[src/rtl/uart_tx_pkg.sv]
// -----------------------------------------------------------------------------
// uart_tx_pkg
// Shared constants for the UART transmit frame sequencer:
//   - FSM state encodings (3-bit, legacy-compatible numbering IDLE=0 .. STOP=4)
//   - MUX_SEL codes naming the current source of the serial bit
//   - line-level constants for the idle and start levels of the TX line
// -----------------------------------------------------------------------------
package uart_tx_pkg;

  localparam logic [2:0] ST_IDLE   = 3'd0;
  localparam logic [2:0] ST_START  = 3'd1;
  localparam logic [2:0] ST_DATA   = 3'd2;
  localparam logic [2:0] ST_PARITY = 3'd3;
  localparam logic [2:0] ST_STOP   = 3'd4;

  localparam logic [1:0] SEL_START = 2'd0;
  localparam logic [1:0] SEL_DATA  = 2'd1;
  localparam logic [1:0] SEL_PAR   = 2'd2;
  localparam logic [1:0] SEL_STOP  = 2'd3;

  localparam logic IDLE_BIT  = 1'b1;
  localparam logic START_BIT = 1'b0;

endpackage

[src/rtl/uart_tx_par_gen.sv]
// -----------------------------------------------------------------------------
// uart_tx_par_gen
// Combinational parity generator for the latched transmit word.
// Ports:
//   DATA     in  WIDTH  latched data word
//   PAR_TYP  in  1      0 = even parity, 1 = odd parity
//   PAR_BIT  out 1      parity bit to place on the line
// -----------------------------------------------------------------------------
module uart_tx_par_gen #(
  parameter int WIDTH = 8
) (
  input  logic [WIDTH-1:0] DATA,
  input  logic             PAR_TYP,
  output logic             PAR_BIT
);

  // Even parity is the XOR of all bits; odd parity is its complement.
  assign PAR_BIT = (^DATA) ^ PAR_TYP;

endmodule

[src/rtl/uart_tx_ctrl.sv]
// -----------------------------------------------------------------------------
// uart_tx_ctrl
// UART transmit frame sequencer. CLK is the bit clock: one serial bit per cycle.
// A word is accepted on a rising edge with DATA_VALID=1 while idle (or on the
// final stop cycle, for back-to-back frames) and is sent as:
//   start(0), data LSB first, optional parity, stop(1).
// Configuration macro: UART_TX_TWO_STOP_EN -- when defined the stop bit lasts
// two cycles and back-to-back acceptance happens on the second stop cycle.
// Ports:
//   CLK        in  1      TX bit clock
//   RST        in  1      asynchronous active-high reset
//   P_DATA     in  WIDTH  parallel data to send
//   DATA_VALID in  1      P_DATA valid (single-cycle or held)
//   PAR_EN     in  1      1 = insert parity bit
//   PAR_TYP    in  1      0 = even, 1 = odd
//   TX_OUT     out 1      serial line, idle high
//   BUSY       out 1      frame in progress
//   MUX_SEL    out 2      current bit source (0 start,1 data,2 parity,3 stop/idle)
// Handshake: DATA_VALID acts as valid; the implied ready is "idle or on the last
// stop cycle". A word is taken only on an edge where both hold; otherwise
// DATA_VALID is ignored and the upstream must hold it or retry.
// -----------------------------------------------------------------------------
module uart_tx_ctrl
  import uart_tx_pkg::*;
#(
  parameter int WIDTH = 8
) (
  input  logic             CLK,
  input  logic             RST,
  input  logic [WIDTH-1:0] P_DATA,
  input  logic             DATA_VALID,
  input  logic             PAR_EN,
  input  logic             PAR_TYP,
  output logic             TX_OUT,
  output logic             BUSY,
  output logic [1:0]       MUX_SEL
);

  localparam int CNT_W = (WIDTH > 1) ? $clog2(WIDTH) : 1;
  localparam logic [CNT_W-1:0] CNT_LAST = CNT_W'(WIDTH - 1);

  logic [2:0]       state;
  logic [CNT_W-1:0] cnt;
  logic [CNT_W-1:0] cnt_nxt;
  logic [WIDTH-1:0] data_q;
  logic             par_en_q;
  logic             par_typ_q;
  logic             par_bit;
  logic             stop_last;
  logic             accept;

  uart_tx_par_gen #(.WIDTH(WIDTH)) u_par_gen (
    .DATA    (data_q),
    .PAR_TYP (par_typ_q),
    .PAR_BIT (par_bit)
  );

`ifdef UART_TX_TWO_STOP_EN
  logic stop_cnt;
  assign stop_last = stop_cnt;
`else
  assign stop_last = 1'b1;
`endif

  assign cnt_nxt = cnt + 1'b1;

  // Ready condition: idle, or the final stop cycle (back-to-back frames).
  assign accept = DATA_VALID &&
                  ((state == ST_IDLE) || ((state == ST_STOP) && stop_last));

  always_ff @(posedge CLK or posedge RST) begin
    if (RST) begin
      state     <= ST_IDLE;
      cnt       <= '0;
      data_q    <= '0;
      par_en_q  <= 1'b0;
      par_typ_q <= 1'b0;
      TX_OUT    <= IDLE_BIT;
      BUSY      <= 1'b0;
      MUX_SEL   <= SEL_STOP;
`ifdef UART_TX_TWO_STOP_EN
      stop_cnt  <= 1'b0;
`endif
    end else if (accept) begin
      // Inputs are captured here so later changes cannot disturb the frame.
      state     <= ST_START;
      cnt       <= '0;
      data_q    <= P_DATA;
      par_en_q  <= PAR_EN;
      par_typ_q <= PAR_TYP;
      TX_OUT    <= START_BIT;
      BUSY      <= 1'b1;
      MUX_SEL   <= SEL_START;
`ifdef UART_TX_TWO_STOP_EN
      stop_cnt  <= 1'b0;
`endif
    end else begin
      case (state)
        ST_IDLE: begin
          TX_OUT  <= IDLE_BIT;
          BUSY    <= 1'b0;
          MUX_SEL <= SEL_STOP;
        end
        ST_START: begin
          state   <= ST_DATA;
          cnt     <= '0;
          TX_OUT  <= data_q[0];
          MUX_SEL <= SEL_DATA;
        end
        ST_DATA: begin
          if (cnt == CNT_LAST) begin
            // The cycle just finished carried the last data bit.
            cnt <= '0;
            if (par_en_q) begin
              state   <= ST_PARITY;
              TX_OUT  <= par_bit;
              MUX_SEL <= SEL_PAR;
            end else begin
              state   <= ST_STOP;
              TX_OUT  <= IDLE_BIT;
              MUX_SEL <= SEL_STOP;
            end
          end else begin
            cnt    <= cnt_nxt;
            TX_OUT <= data_q[cnt_nxt];
          end
        end
        ST_PARITY: begin
          state   <= ST_STOP;
          TX_OUT  <= IDLE_BIT;
          MUX_SEL <= SEL_STOP;
        end
        ST_STOP: begin
          if (stop_last) begin
            state   <= ST_IDLE;
            TX_OUT  <= IDLE_BIT;
            BUSY    <= 1'b0;
            MUX_SEL <= SEL_STOP;
`ifdef UART_TX_TWO_STOP_EN
            stop_cnt <= 1'b0;
`endif
          end else begin
`ifdef UART_TX_TWO_STOP_EN
            stop_cnt <= 1'b1;
`endif
            TX_OUT <= IDLE_BIT;
          end
        end
        default: begin
          state   <= ST_IDLE;
          cnt     <= '0;
          TX_OUT  <= IDLE_BIT;
          BUSY    <= 1'b0;
          MUX_SEL <= SEL_STOP;
        end
      endcase
    end
  end

endmodule

[config.mk]
export PLATFORM = ihp-sg13g2
export DESIGN_NAME = uart_tx_ctrl
export DESIGN_NICKNAME = d
export VERILOG_FILES = /design/src/rtl/uart_tx_pkg.sv /design/src/rtl/uart_tx_par_gen.sv /design/src/rtl/uart_tx_ctrl.sv
export SDC_FILE = /design/constraint.sdc
export NUM_CORES = 1
export LEC_CHECK = 0
export BUFFER_PORTS_ARGS = -buffer_cell sg13g2_buf_4
export CAP_MARGIN = 20
export CORE_MARGIN = 20
export CORE_UTILIZATION = 40
export CTS_CLUSTER_DIAMETER = 150
export CTS_CLUSTER_SIZE = 7
export DETAILED_ROUTE_END_ITERATION = 10
export PLACE_DENSITY = 0.58
export RECOVER_POWER = 25
export SYNTH_ARGS = -nofsm -noshare
export SYNTH_HDL_FRONTEND = slang
export SYNTH_SLANG_ARGS = --single-unit
[constraint.sdc]
create_clock -name CLK -period 1.07 [get_ports CLK]
set_input_delay 0.0535 -clock CLK [delete_from_list [all_inputs] [get_ports CLK]]
set_output_delay 0.0535 -clock CLK [all_outputs]
set_load 0.01 [all_outputs]
Word-level counts from Yosys, hierarchy flattened
Cells that the tools add are included.
Widths: inputs -> output; s select.

word-level totals
  logic and storage cells = 46
  flip-flop bits (word level) = 20
  output and inout port bits = 4

operators by class
  $add $sub $neg = 1
  magnitude comparators = 1
  equality and inequality tests = 9
  reductions and logical operators = 7
  multiplexer cells = 19
  bitwise operators = 1

operator list
  operator             count
  $mux 3               5
  $pmux 3 s4           1
  $reduce_xor 8->1     1
  $mux 1               7
  $eq 3x2->1 const B   2
  $eq 3x3->1 const B   2
  $pmux 3 s2           1
  $reduce_or 3->1      2
  $lt 3x4->1 const B   1
  $mux 2               2
  $ne 2x1->1 const B   2
  $pmux 2 s2           1
  $add 3x1->3 const B  1
  $bmux 1 s3           1
  $eq 3x1->1 const B   1
  $logic_not 3->1      1
  $ne 3x3->1 const B   1
  $ne 2x2->1 const B   1
  $pmux 1 s2           1
  $reduce_and 2->1     1
  $logic_and 1x1->1    1
  $logic_or 1x1->1     1
  $xor 1x1->1          1

Logic depth before layout (Yosys ltp)
Gate-level depths: netlist of run 1.

  word-level depth = 6
  gate-level depth with buffers = 6
  depth with buffers taken out = 5

Hierarchy
From an unflattened synthesis of run 1, not the netlist that was laid out.

second synthesis, totals
  cell total of the unflattened synthesis = 103
  area, all modules = 1,930.4 um^2

by module, submodules not included
  module           instances  cells an instance  seq. area each (um^2)  area an instance (um^2)
  uart_tx_ctrl     1          95                 979.8                  1,814.2
  uart_tx_par_gen  1          8                  0.0                    116.1

Worst setup path before layout of run 1
Ideal clock, no wire load.

  kind = register to register
  start point = reg cnt[1]
  end point = reg TX_OUT
  stages on the path, launching flop included = 6
  path buffers = 0
  clock period less this slack = 0.945 ns
  library setup time = 0.119 ns
  data required time = 0.951 ns
  arrival time = 0.827 ns
  setup slack = 0.125 ns
  path through = dfrbpq_1 -> nand3_1 -> nand2b_1 -> or4_1 -> mux2_1 -> nand3_1

on the way
  cells in the longest elaborated chain, start to end = 6

ends and longest elaborated chain
  what                          line                 RTL
  from (decl)                   uart_tx_ctrl.sv:43   logic [CNT_W-1:0] cnt;
  from (signal assigned)        uart_tx_ctrl.sv:124  cnt <= cnt_nxt;
  $add 3x1->3                   uart_tx_ctrl.sv:65   assign cnt_nxt = cnt + 1'b1;
  $bmux 1 s3                    uart_tx_ctrl.sv:125  TX_OUT <= data_q[cnt_nxt];
  $mux 1 (not written as such)  uart_tx_ctrl.sv:125
  $mux 1 *                      uart_tx_ctrl.sv:111  if (cnt == CNT_LAST) begin
  $pmux 1 s2 *                  uart_tx_ctrl.sv:98   case (state)
  $mux 1 *                      uart_tx_ctrl.sv:84   end else if (accept) begin
  to (signal assigned)          uart_tx_ctrl.sv:107  TX_OUT <= data_q[0];
  to (signal assigned)          uart_tx_ctrl.sv:116  TX_OUT <= par_bit;
  to (signal assigned)          uart_tx_ctrl.sv:125
  to (decl)                     uart_tx_ctrl.sv:34   output logic TX_OUT,

Every way passes the cells marked *; elsewhere a longest branch is shown, timed or not. The select of a mux whose other input is x is not followed.
A chain may end at the register's enable or synchronous reset.

Worst setup path after layout of run 1
  start point = reg state[1]
  end point = reg MUX_SEL[0]

on the way
  cells in the longest elaborated chain, start to end = 4

ends and longest elaborated chain
  what                                                          line                                    RTL
  from (decl)                                                   uart_tx_ctrl.sv:42                      logic [2:0] state;
  from (signal assigned)                                        uart_tx_ctrl.sv:73                      state <= ST_IDLE;
  from (signal assigned)                                        uart_tx_ctrl.sv:86                      state <= ST_START;
  from (signal assigned)                                        uart_tx_ctrl.sv:105                     state <= ST_DATA;
  $eq 3x3->1 / $logic_not 3->1 (equally long branches)          uart_tx_ctrl.sv:69, uart_tx_ctrl.sv:98
  $logic_or 1x1->1                                              uart_tx_ctrl.sv:69                      ((state == ST_IDLE) || ((state == ST_STOP) && stop_last));
  $logic_and 1x1->1                                             uart_tx_ctrl.sv:68                      assign accept = DATA_VALID &&
  $ne 3x3->1 (no source line) / $mux 2 (equally long branches)  n/a
  to (signal assigned)                                          uart_tx_ctrl.sv:80                      MUX_SEL <= SEL_STOP;
  to (signal assigned)                                          uart_tx_ctrl.sv:102                     MUX_SEL <= SEL_STOP;
  to (signal assigned)                                          uart_tx_ctrl.sv:108                     MUX_SEL <= SEL_DATA;
  to (decl)                                                     uart_tx_ctrl.sv:36                      output logic [1:0] MUX_SEL

Several ways; a longest one is shown, not always the timed one.

==> metrics.md, run 1 <==
| Metric | Value |
|---|---|
| Status | `completed` |
| Max Slew Vio Count | `0` |
| Final setup fails | `0` |
| CTS tree | `done` |
| Dpl hpwl | `2.54 mm` |
| Number of global-route vias before repair | `861` |
| Max-Cap Viols | `0` |
| Synthesized area | `0.00189 sq mm` |
| Slew @ Worst Pin | `0.243 ns` |
| Synth Net Count | `117` |
| Peak VDD IR | `9.15 mV` |
| Vias post-DR | `788` |
| Final min period | `0.955 ns` |
| Count of hold-fix buffers inserted at cts | `0` |
| Synth top area share | `51.8%` |
| Final Hold Viols | `0` |
| Number of synthesized register bits | `20` |
| CTS Sinks | `20` |
| Port bufs | `16` |
| Cell row count | `17` |
| Root buffer cell | `buf_2` |
| Gpl congestion | `0.494` |
| Remaining DRCs | `0` |
| Crit. End Element | `flip-flop` |
| Setup TNS | `0 ns` |
| CTS Buf Count | `5` |
| Max Buffers Root-to-Sink | `2` |
| H-tree levels | `2` |
| CP Launch Type | `flip-flop` |
| Worst Skew | `0.00743 ns` |
| Worst Path Required | `1.15 ns` |
| RSZ-0062 raised after global routing | `no` |
| Core Region | `0.00438 sq mm` |
| Unique masters post-synth | `27` |
| Slew margin rel. | `90.3%` |
| Max Freq | `1.05 GHz` |
| Initial Util | `43.2%` |
| Detailed router's first-iteration violation count | `56` |
| Clock transition at path regs | `0.06 ns` |
| Syn avg cell area | `18.2 sq um` |
| Top cells by area, synth | `dfrbpq_1 (52%), mux2_1 (11%), xnor2_1 (5.4%)` |
| DIE AREA | `0.0118 sq mm` |
| Cells after synthesis | `104` |
| Tapcell count | `0` |
| Io pins | `17` |
| Worst endpoint data arrival time | `1.04 ns` |
| Share of layout cells above drive strength 1 | `18.2%` |
| Resized Gates After CTS | `0` |
| Layout Cells excl Fill | `132` |
| Setup Buffers After CTS | `0` |
| Area Overhead vs Synth | `16.6%` |
| Final WL | `3.19 mm` |
| GR Overflow Total | `0` |
| Die W | `109 um` |
| Initial antenna violation count | `0` |
| Worst min path class | `input pin to flip-flop` |
| Routed Antenna Nets | `0` |
| CP max FO | `8` |
| Largest net degree at the start of global routing | `9` |
| Fill cells | `264` |
| WL/cell | `24.2 um` |
| Inst Count DP | `127` |
| Largest area contributor in the netlist | `dfrbpq_1` |
| Power Density | `1320 mW/mm^2` |
| Pleak | `146 nW` |
| Nets | `147` |
| Vert. Die Dim | `109 um` |
| Worst-skew pair later-pin latency | `0.19 ns` |
| Register area share after synthesis | `51.8%` |
| Vias per std cell | `5.97` |
| Max-fanout violation count | `0` |
| Detailed Routing Iterations Pass 1 | `4` |
| # diodes | `0` |
| Setup CP Type | `flip-flop to flip-flop` |
| First-pass GRT wire length | `5.23 mm` |
| Synthesis Warnings | `1` |
| Global Route Usage Sum | `4.09%` |
| Fin crit share | `89.2%` |
[report_power, final]
group          total [mW]  internal [mW]  switching (mW)
Sequential           1.63           1.46           0.173
Clock               0.244         0.0929           0.151
Combinational        1.03          0.586           0.442
[synth_stat cells, drive strengths merged]
master,count
a21oi,4
nand3b,1
or2,1
xnor2,7
and3,1
nor2,6
or4,1
mux2,12
a21o,1
nand4,2
nand3,4
inv,8
nor2b,5
buf,3
o21ai,8
and2,1
xor2,1
nand2,6
a22oi,4
dfrbpq,20
nor3,2
nand2b,6
[cell families (layout without fill, tap and decap cells)]
family | count (synthesis) | count (layout) | synth area share [%]
AO/OA/AOI/OAI | 17 | 17 | 8.72
flip-flops | 20 | 20 | 51.8
buffers and inverters | 11 | 39 | 4.41
AND/OR/NAND/NOR | 36 | 36 | 17.4
multiplexers | 12 | 12 | 11.6
XOR/XNOR | 8 | 8 | 6.14
[per-layer routing]
| layer | track usage [%] | wire [um] | vias up |
|---|---|---|---|
| Metal5 | 0 | 0 | - |
| Metal4 | 0 | 30 | 0 |
| Metal3 | 7.05 | 1460 | 3 |
| Metal2 | 9.61 | 1700 | 359 |
| Metal1 | - | - | 426 |
[registers in the layout (all words and copies together) (netlist names)]
register,flops
BUSY,1
MUX_SEL,2
TX_OUT,1
cnt,3
data_q,8
par_en_q,1
par_typ_q,1
state,3
[per-stage QoR]
| step | area (sq um) | utilization, % | worst slack, ns | hold slack [ns] | total power, mW |
|---|---|---|---|---|---|
| finish | 2210 | 50.4 | 0.115 | 0.0440 | 2.90 |
| global route | 2210 | 50.4 | 0.00747 | 0.0215 | 3.09 |
| detailed placement | 2160 | 49.3 | 0.0844 | 0.249 | 2.69 |
| floorplan | 1890 | - | 0.125 | 0.182 | 2.40 |
| CTS | 2200 | 50.3 | 0.0606 | 0.0339 | 2.93 |
| global placement | 2160 | 49.3 | 0.101 | 0.248 | 2.67 |
[cells in the final DEF, fill, tap and decap left out, types with 2 or more instances in the layout]
cell type | Yosys | final
a22oi_1 | 4 | 4
nor2b_1 | 4 | 4
nor3_1 | 2 | 2
buf_4 | 0 | 15
dfrbpq_1 | 20 | 20
o21ai_1 | 8 | 8
buf_1 | 1 | 10
nor2_1 | 5 | 4
buf_2 | 1 | 5
xnor2_1 | 7 | 7
nand2b_1 | 6 | 6
inv_1 | 8 | 8
nand4_1 | 2 | 2
nand3_1 | 4 | 4
mux2_1 | 11 | 11
a21oi_1 | 4 | 4
nand2_1 | 6 | 6
nor2_2 | 1 | 2
[final timing paths]
path                                                to  slack, ns  depth (start not counted)                    from
worst min-delay path             data_q[3]$_DFFE_PP0P_       0.04                          2               P_DATA[3]
worst max-delay path            MUX_SEL[0]$_DFFE_PP1P_       0.12                          4    state[1]$_DFFE_PP0P_
worst max register to register  MUX_SEL[0]$_DFFE_PP1P_       0.12                          4    state[1]$_DFFE_PP0P_
max in group asynchronous           cnt[0]$_DFFE_PP0P_       0.46                          3                     RST
worst min register to register  MUX_SEL[0]$_DFFE_PP1P_       0.32                          1  MUX_SEL[0]$_DFFE_PP1P_
min in group asynchronous         par_en_q$_DFFE_PP0P_       0.30                          2                     RST
[cell type report]
cell class	instances	area [sq um]	area share, %
clock buffers	5	45.4	2.06
inverters	8	43.5	1.97
multi-input cells	73	833	37.7
flip-flops and latches	20	980	44.4
repair buffers	26	305	13.8
[worst max-delay path: stages (launching register included)]
cell      delay [ns]
dfrbpq_1        0.28
inv_1           0.15
nor2_2          0.13
and3_1          0.18
a21o_1          0.11
(Power assumes the default switching activity.)
==> run 2: changes to the inputs <==
Settings changed: ABC_AREA from default to 1, SLEW_MARGIN from default to 20.
==> run 2 against run 1 <==
Synthesized area rose by 0.38%. Via count fell by 2.3%. Largest cell class unchanged. Global-route usage fell by 0.26 points.
==> metrics.md, run 2 <==
| Metric | Value |
|---|---|
| Status | `completed` |
| Final min period | `0.917 ns (-0.0376 ns)` |
| CTS Buf Count | `5 (unchanged)` |
| Worst reg2reg setup slack | `0.15 ns (+0.04 ns)` |
| Nets | `154 (+4.8%)` |
| CTS Sinks | `20 (unchanged)` |
| Reg2reg start | `state[0]$_DFFE_PP0P_` |
| Synthesized area | `0.00190 sq mm (+0.38%)` |
| Unique masters post-synth | `21 (-22%)` |
| Synth top area share | `51.6% (-0.20 points)` |
| Largest net degree at the start of global routing | `9 (unchanged)` |
| Vert. Die Dim | `109 um (+0.12%)` |
| Port bufs | `16 (unchanged)` |
| Most common cell in the netlist | `dfrbpq_1` |
| Share of power burned in the clock network | `8.0% (-0.4 points)` |
| Final Hold Viols | `0 (unchanged)` |
| WP depth | `5 (+1)` |
| CP Cell Sequence | `nor2_2 > inv_2 > nor2_2 > buf_4 > mux2_1` |
| RSZ-0062 raised after global routing | `no` |
| Vias per std cell | `5.54 (-7.2%)` |
| Gpl congestion | `0.499 (+0.85%)` |
| Dpl hpwl | `2.39 mm (-6.0%)` |
| Largest stage delay on the critical path | `0.24 ns (-0.04 ns)` |
| Register area share after synthesis | `51.6% (-0.20 points)` |
| Cell row count | `17 (unchanged)` |
| Number of global-route vias before repair | `813 (-5.6%)` |
| Max Freq | `1.09 GHz (+4.1%)` |
| Pleak | `149 nW (+2.1%)` |
| Top FF cell, synth | `dfrbpq_1` |
| Setup WS pre-CTS | `0.0912 ns (+0.00689 ns)` |
| Min-delay src | `PAR_EN` |
| Count of hold-fix buffers inserted at cts | `0 (unchanged)` |
| Crit path launch | `state[0]$_DFFE_PP0P_` |
| Synthesis Warnings | `1 (unchanged)` |
| Cells after synthesis | `113 (+8.7%)` |
| Synth Net Count | `126 (+7.7%)` |
| Worst endpoint data arrival time | `1.00 ns (-0.04 ns)` |
| Resized Gates After CTS | `0 (unchanged)` |
| Sequential power share | `53.9% (-2.3 points)` |
| Number of synthesized register bits | `20 (unchanged)` |
| Power Density | `1420 mW/mm^2 (+7.6%)` |
| Initial antenna violation count | `0 (unchanged)` |
| CP max-delay cell | `dfrbpq_1` |
| Clock transition at path regs | `0.06 ns (about the same)` |
| Die W | `109 um (+0.12%)` |
| Max Buffers Root-to-Sink | `2 (unchanged)` |
| WHS | `0.0353 ns (-0.00868 ns)` |
| Top flop regs | `data_q x8, cnt x3, state x3` |
| Global Route Usage Sum | `3.84% (-0.26 points)` |
| CTS tree | `done` |
| Layout Cells excl Fill | `139 (+5.3%)` |
| Worst-skew pair later-pin latency | `0.19 ns (about the same)` |
| Tapcell count | `0 (unchanged)` |
| Commonest cells after routing, fill and taps aside | `dfrbpq_1 (20), nand2_1 (17), buf_4 (16), inv_1 (12)` |
| Slew @ Worst Pin | `0.215 ns (-0.0283 ns)` |
| Final WL | `3.00 mm (-6.0%)` |
| Inst Count DP | `132 (+3.9%)` |
| Hold path depth | `3 (+1)` |
| Design internal power | `2.17 mW (+1.6%)` |
| Switching power | `951 uW (+24%)` |
| Reg2reg path depth | `5 (+1)` |
| Top delay family on crit path | `flip-flops` |
| Final setup fails | `0 (unchanged)` |
| Detailed router's first-iteration violation count | `30 (-46%)` |
| Setup TNS | `0 ns (unchanged)` |
| Synth cell count leaders | `dfrbpq_1 (20), nand2_1 (17), inv_1 (12)` |
| Logic pwr share | `38.1% (+2.7 points)` |
| Buf+Inv Stages, Crit Path | `2 (+1)` |
| Crit. End Element | `flip-flop` |
| Setup WS post-layout | `0.153 ns (+0.0376 ns)` |
| CP Launch Type | `flip-flop` |
| Critical path's most frequent cell | `nor2_2` |
| Area Overhead vs Synth | `16.0%` |
| Routed Antenna Nets | `0 (unchanged)` |
| First-pass GRT wire length | `4.86 mm (-7.1%)` |
| Max-fanout violation count | `0 (unchanged)` |
| GR Overflow Total | `0 (unchanged)` |
| Peak VDD IR | `11.9 mV (+30%)` |
| WL/cell | `21.6 um (-11%)` |
| Net Sw Frac | `30.4% (+4.1 points)` |
| Io pins | `17 (unchanged)` |
| Largest area contributor in the netlist | `dfrbpq_1` |
| Root buffer cell | `buf_2` |
| Detailed Routing Iterations Pass 1 | `4 (unchanged)` |
| Worst Path Required | `1.15 ns (about the same)` |
| H-tree levels | `2 (unchanged)` |
| # diodes | `0 (unchanged)` |
| Most common cell after layout, fill and taps aside | `dfrbpq_1` |
| Max Slew Vio Count | `0 (unchanged)` |
| Max-Cap Viols | `0 (unchanged)` |
| Vias post-DR | `770 (-2.3%)` |
| Remaining DRCs | `0 (unchanged)` |
| Biggest register | `data_q` |
| Fin crit share | `85.7% (-3.5 points)` |
| Worst Skew | `0.00458 ns (-0.00286 ns)` |
| Top cells by area, synth | `dfrbpq_1 (52%), mux2_1 (8.6%), nand2_1 (6.5%)` |
| Setup CP Type | `flip-flop to flip-flop` |
| Largest register FFs | `8 (unchanged)` |
| Slew margin rel. | `91.4% (+1.1 points)` |
| Share of layout cells above drive strength 1 | `25.9% (+7.7 points)` |
| Initial Util | `43.1% (-0.14 points)` |
| Syn avg cell area | `16.8 sq um (-7.6%)` |
| Core Region | `0.00441 sq mm (+0.70%)` |
| DIE AREA | `0.0119 sq mm (+0.25%)` |
| CP max FO | `8 (unchanged)` |
| Fill cells | `264 (unchanged)` |
| Worst min path class | `input pin to flip-flop` |
run 2: cell count changes in the layout (fill, tap and decap cells not counted), sizes merged, moves of 4 or more:
cell,previous run,this run
inv,8,20
nand2,6,18
nand2b,6,1
nand3,4,9
nor2b,5,0
buf,30,26
nor2,6,10
run 2: cells by family (layout without fill, tap and decap cells):
family | after synthesis | count (layout) | share of synthesized area (%)
AOI/OAI and AO/OA | 15 | 15 | 7.73
buffers and inverters | 21 | 47 | 8.31
and+or+nand+nor | 41 | 41 | 18.4
xor gates and xnor gates | 7 | 7 | 5.35
muxes | 9 | 9 | 8.60
DFF | 20 | 20 | 51.6
run 2: area by class of cell:
class / instances / area (sq um) / share of cell area [%]
Inverter: 20 / 134 / 6.09
Multi-Input combinational cell: 72 / 762 / 34.6
Clock buffer: 5 / 45.4 / 2.06
Timing Repair Buffer: 22 / 283 / 12.8
Sequential cell: 20 / 980 / 44.4
run 2: power groups by stage:
| stage | Combinational [mW] | Sequential (mW) | Clock [mW] |
|---|---|---|---|
| after CTS | 1.19 | 1.69 | 0.255 |
| after floorplan | 0.904 | 1.67 | 0 |
| final | 1.19 | 1.69 | 0.249 |
| after global placement | 1.16 | 1.70 | 0 |
| after detailed placement | 1.17 | 1.71 | 0 |
| after global routing | 1.31 | 1.73 | 0.287 |
run 2: worst reg2reg max path, stage delays in order, from the launching register on:
cell and delay, ns:
dfrbpq_1 0.24, nor2_2 0.09, inv_2 0.05, nor2_2 0.11, buf_4 0.16, mux2_1 0.16
run 2: path summary, 6_finish.rpt:
| check | endpoint |
|---|---|
| setup / recovery | data_q[2]$_DFFE_PP0P_ |
| hold / removal | par_en_q$_DFFE_PP0P_ |
| setup reg to reg | data_q[2]$_DFFE_PP0P_ |
| hold reg to reg | cnt[2]$_DFFE_PP0P_ |
| max in group asynchronous | cnt[1]$_DFFE_PP0P_ |
| min in group asynchronous | par_en_q$_DFFE_PP0P_ |
run 2: per-layer routing:
metal	routed length [um]	up-vias	track usage, %
Metal1	-	432	-
Metal2	1490	330	8.93
Metal3	1450	8	6.66
Metal4	55	0	0
Metal5	0	-	0
run 2: repair_timing:
item | CTS | global route
hold endpoints to repair | 0 | 0
endpoints found under the setup margin | 0 | 4
setup buffers | 0 | 2
run 2: stage by stage:
step	area (sq um)	utilization [%]	power [mW]
2_1_floorplan	1900	-	2.57
3_3_place_gp	2140	48.6	2.86
3_5_place_dp	2140	48.6	2.89
4_1_cts	2190	49.7	3.13
5_1_grt	2200	50.0	3.33
6_report	2200	50.0	3.12
==> run 3: changes to the inputs <==
Settings changed: SETUP_SLACK_MARGIN from default to 0.2.
==> run 3 against run 2 <==
Via count increased by 8.6%. Register-to-register slack improved by 0.04 ns. Combinational power increased by 18%. Worst setup slack better by 0.043 ns. Sequential cell count is the same. Largest cell class unchanged. Power rose by 7.2%. Global-route usage rose by 0.19 points. Critical path depth increased by 2. Die area unchanged.
==> metrics.md, run 3 (synthesis results as in run 2) <==
| Metric | Value |
|---|---|
| Status | `completed` |
| Logic pwr share | `42.0% (+3.9 points)` |
| Critical path's most frequent cell | `nor2_2` |
| Final setup fails | `0 (unchanged)` |
| Crit path launch | `state[1]$_DFFE_PP0P_` |
| Fin crit share | `81.7% (-4.1 points)` |
| Worst Path Required | `1.15 ns (about the same)` |
| Top delay family on crit path | `flip-flops` |
| Gpl congestion | `0.499 (unchanged)` |
| CTS tree | `done` |
| Area Overhead vs Synth | `25.0%` |
| Detailed Routing Iterations Pass 1 | `4 (unchanged)` |
| Share of power burned in the clock network | `7.4% (-0.6 points)` |
| RSZ-0062 raised after global routing | `yes` |
| Clock transition at path regs | `0.06 ns (about the same)` |
| Reg2reg path depth | `7 (+2)` |
| WL/cell | `20.8 um (-3.5%)` |
| Final Util | `53.8% (+3.9 points)` |
| Largest register FFs | `8 (unchanged)` |
| Setup WS pre-CTS | `0.0912 ns (unchanged)` |
| Sequential power share | `50.7% (-3.2 points)` |
| Setup CP Type | `flip-flop to flip-flop` |
| Largest net degree at the start of global routing | `9 (unchanged)` |
| Max-Cap Viols | `0 (unchanged)` |
| Worst reg2reg setup slack | `0.20 ns (+0.04 ns)` |
| Fill cells | `258 (-2.3%)` |
| Port bufs | `16 (unchanged)` |
| Die W | `109 um (unchanged)` |
| Biggest register | `data_q` |
| Count of hold-fix buffers inserted at cts | `0 (unchanged)` |
| GR Overflow Total | `0 (unchanged)` |
| R2R Path End | `MUX_SEL[0]$_DFFE_PP1P_` |
| Max Buffers Root-to-Sink | `2 (unchanged)` |
| Max Slew Vio Count | `0 (unchanged)` |
| Tapcell count | `0 (unchanged)` |
| Dpl hpwl | `2.39 mm (unchanged)` |
| CP max-delay cell | `dfrbpq_2` |
| Initial antenna violation count | `0 (unchanged)` |
| Most common cell after layout, fill and taps aside | `buf_4` |
| Max-fanout violation count | `0 (unchanged)` |
| Pleak | `140 nW (-5.6%)` |
| DIE AREA | `0.0119 sq mm (unchanged)` |
| Worst endpoint data arrival time | `0.95 ns (-0.05 ns)` |
| Largest stage delay on the critical path | `0.21 ns (-0.03 ns)` |
| Top flop regs | `data_q x8, cnt x3, state x3` |
| Root buffer cell | `buf_2` |
| Nets | `168 (+9.1%)` |
| # diodes | `0 (unchanged)` |
| Slew @ Worst Pin | `0.222 ns (+0.00729 ns)` |
| Crit. End Element | `flip-flop` |
| Inst Count DP | `132 (unchanged)` |
| Vias per std cell | `5.46 (-1.4%)` |
| Commonest cells after routing, fill and taps aside | `buf_4 (16), buf_1 (15), dfrbpq_1 (13), nand2_1 (13), inv_1 (12)` |
| CTS Sinks | `20 (unchanged)` |
| Worst-skew pair later-pin latency | `0.19 ns (about the same)` |
| Fin area | `0.00238 sq mm (+7.7%)` |
| Crit path capture | `MUX_SEL[0]$_DFFE_PP1P_` |
| Peak VDD IR | `12.0 mV (+0.98%)` |
| WHS | `0.0357 ns (+0.000402 ns)` |
| Core Region | `0.00441 sq mm (unchanged)` |
| Final min period | `0.874 ns (-0.0435 ns)` |
| Initial Util | `43.1% (unchanged)` |
| Cell row count | `17 (unchanged)` |
| Layout Cells excl Fill | `153 (+10%)` |
| Final WL | `3.19 mm (+6.3%)` |
| Max Freq | `1.14 GHz (+5.0%)` |
| Worst min path class | `input pin to flip-flop` |
| Remaining DRCs | `0 (unchanged)` |
| Worst Skew | `0.00512 ns (+0.000539 ns)` |
| Net Sw Frac | `30.6% (+0.19 points)` |
| Power Total | `3.35 mW (+7.2%)` |
| Number of global-route vias before repair | `859 (+5.7%)` |
| CP Cell Sequence | `nor2_2 > inv_2 > nor2_2 > buf_2 > inv_4 > a21oi_2 > a21o_1` |
| Reg2reg start | `state[1]$_DFFE_PP0P_` |
| Design internal power | `2.32 mW (+6.9%)` |
| Setup WS post-layout | `0.196 ns (+0.0435 ns)` |
| Detailed router's first-iteration violation count | `41 (+37%)` |
| WP depth | `7 (+2)` |
| Vert. Die Dim | `109 um (unchanged)` |
| CTS Buf Count | `5 (unchanged)` |
| Share of layout cells above drive strength 1 | `35.3% (+9.4 points)` |
| Setup TNS | `0 ns (unchanged)` |
| Routed Antenna Nets | `0 (unchanged)` |
| Io pins | `17 (unchanged)` |
| Buf+Inv Stages, Crit Path | `3 (+1)` |
| Global Route Usage Sum | `4.02% (+0.19 points)` |
| CP Launch Type | `flip-flop` |
| Switching power | `1.03 mW (+7.9%)` |
| CP max FO | `5 (-3)` |
| Placed cell area | `0.00214 sq mm (unchanged)` |
| Slew margin rel. | `91.1% (-0.29 points)` |
| Final Hold Viols | `0 (unchanged)` |
| Vias post-DR | `836 (+8.6%)` |
| Power Density | `1410 mW/mm^2 (-0.51%)` |
| H-tree levels | `2 (unchanged)` |
| First-pass GRT wire length | `5.13 mm (+5.5%)` |
run 3: repair_timing:
| item | 4_1_cts | 5_1_grt |
|---|---|---|
| cloned | 0 | 0 |
| resized for setup | 9 | 9 |
| pin swaps | 4 | 9 |
| endpoints found under the setup margin | 13 | 16 |
| setup buffers | 9 | 7 |
run 3: layout make-up:
type	instances	area [sq um]	share of cell area, %
Clock buffer	5	45.4	1.91
Multi-Input combinational cell	72	793	33.4
Timing Repair Buffer	36	406	17.1
Sequential cell	20	992	41.8
Inverter	20	138	5.81
run 3: how the worst min path moves through the flow:
stage	from	end	slack [ns]	depth (start not counted)
2_1_floorplan	PAR_EN	par_en_q$_DFFE_PP0P_	0.15	2
3_3_place_gp	PAR_EN	par_en_q$_DFFE_PP0P_	0.24	3
5_1_grt	P_DATA[7]	data_q[7]$_DFFE_PP0P_	0.02	2
3_5_place_dp	PAR_EN	par_en_q$_DFFE_PP0P_	0.24	3
4_1_cts	PAR_EN	par_en_q$_DFFE_PP0P_	0.03	3
6_report	PAR_EN	par_en_q$_DFFE_PP0P_	0.04	3
run 3: worst min-delay path, delay by kind of cell:
kind | cells | cell delay (ns)
AO/OA/AOI/OAI | 1 | 0.05
buffers and inverters | 1 | 0.06
AND/OR/NAND/NOR | 1 | 0.04
run 3: power by group through the flow:
stage | clock network, mW | registers, mW | logic [mW]
6_report | 0.246 | 1.70 | 1.41
5_1_grt | 0.286 | 1.73 | 1.55
4_1_cts | 0.255 | 1.70 | 1.29
3_5_place_dp | 0 | 1.71 | 1.17
3_3_place_gp | 0 | 1.70 | 1.16
2_1_floorplan | 0 | 1.67 | 0.904
run 3: metal layers:
layer	share of wire (%)	global-route usage (%)	wire [um]
Metal5	0	0	0
Metal4	4.4	0	141
Metal3	47	6.75	1500
Metal2	48	9.69	1540
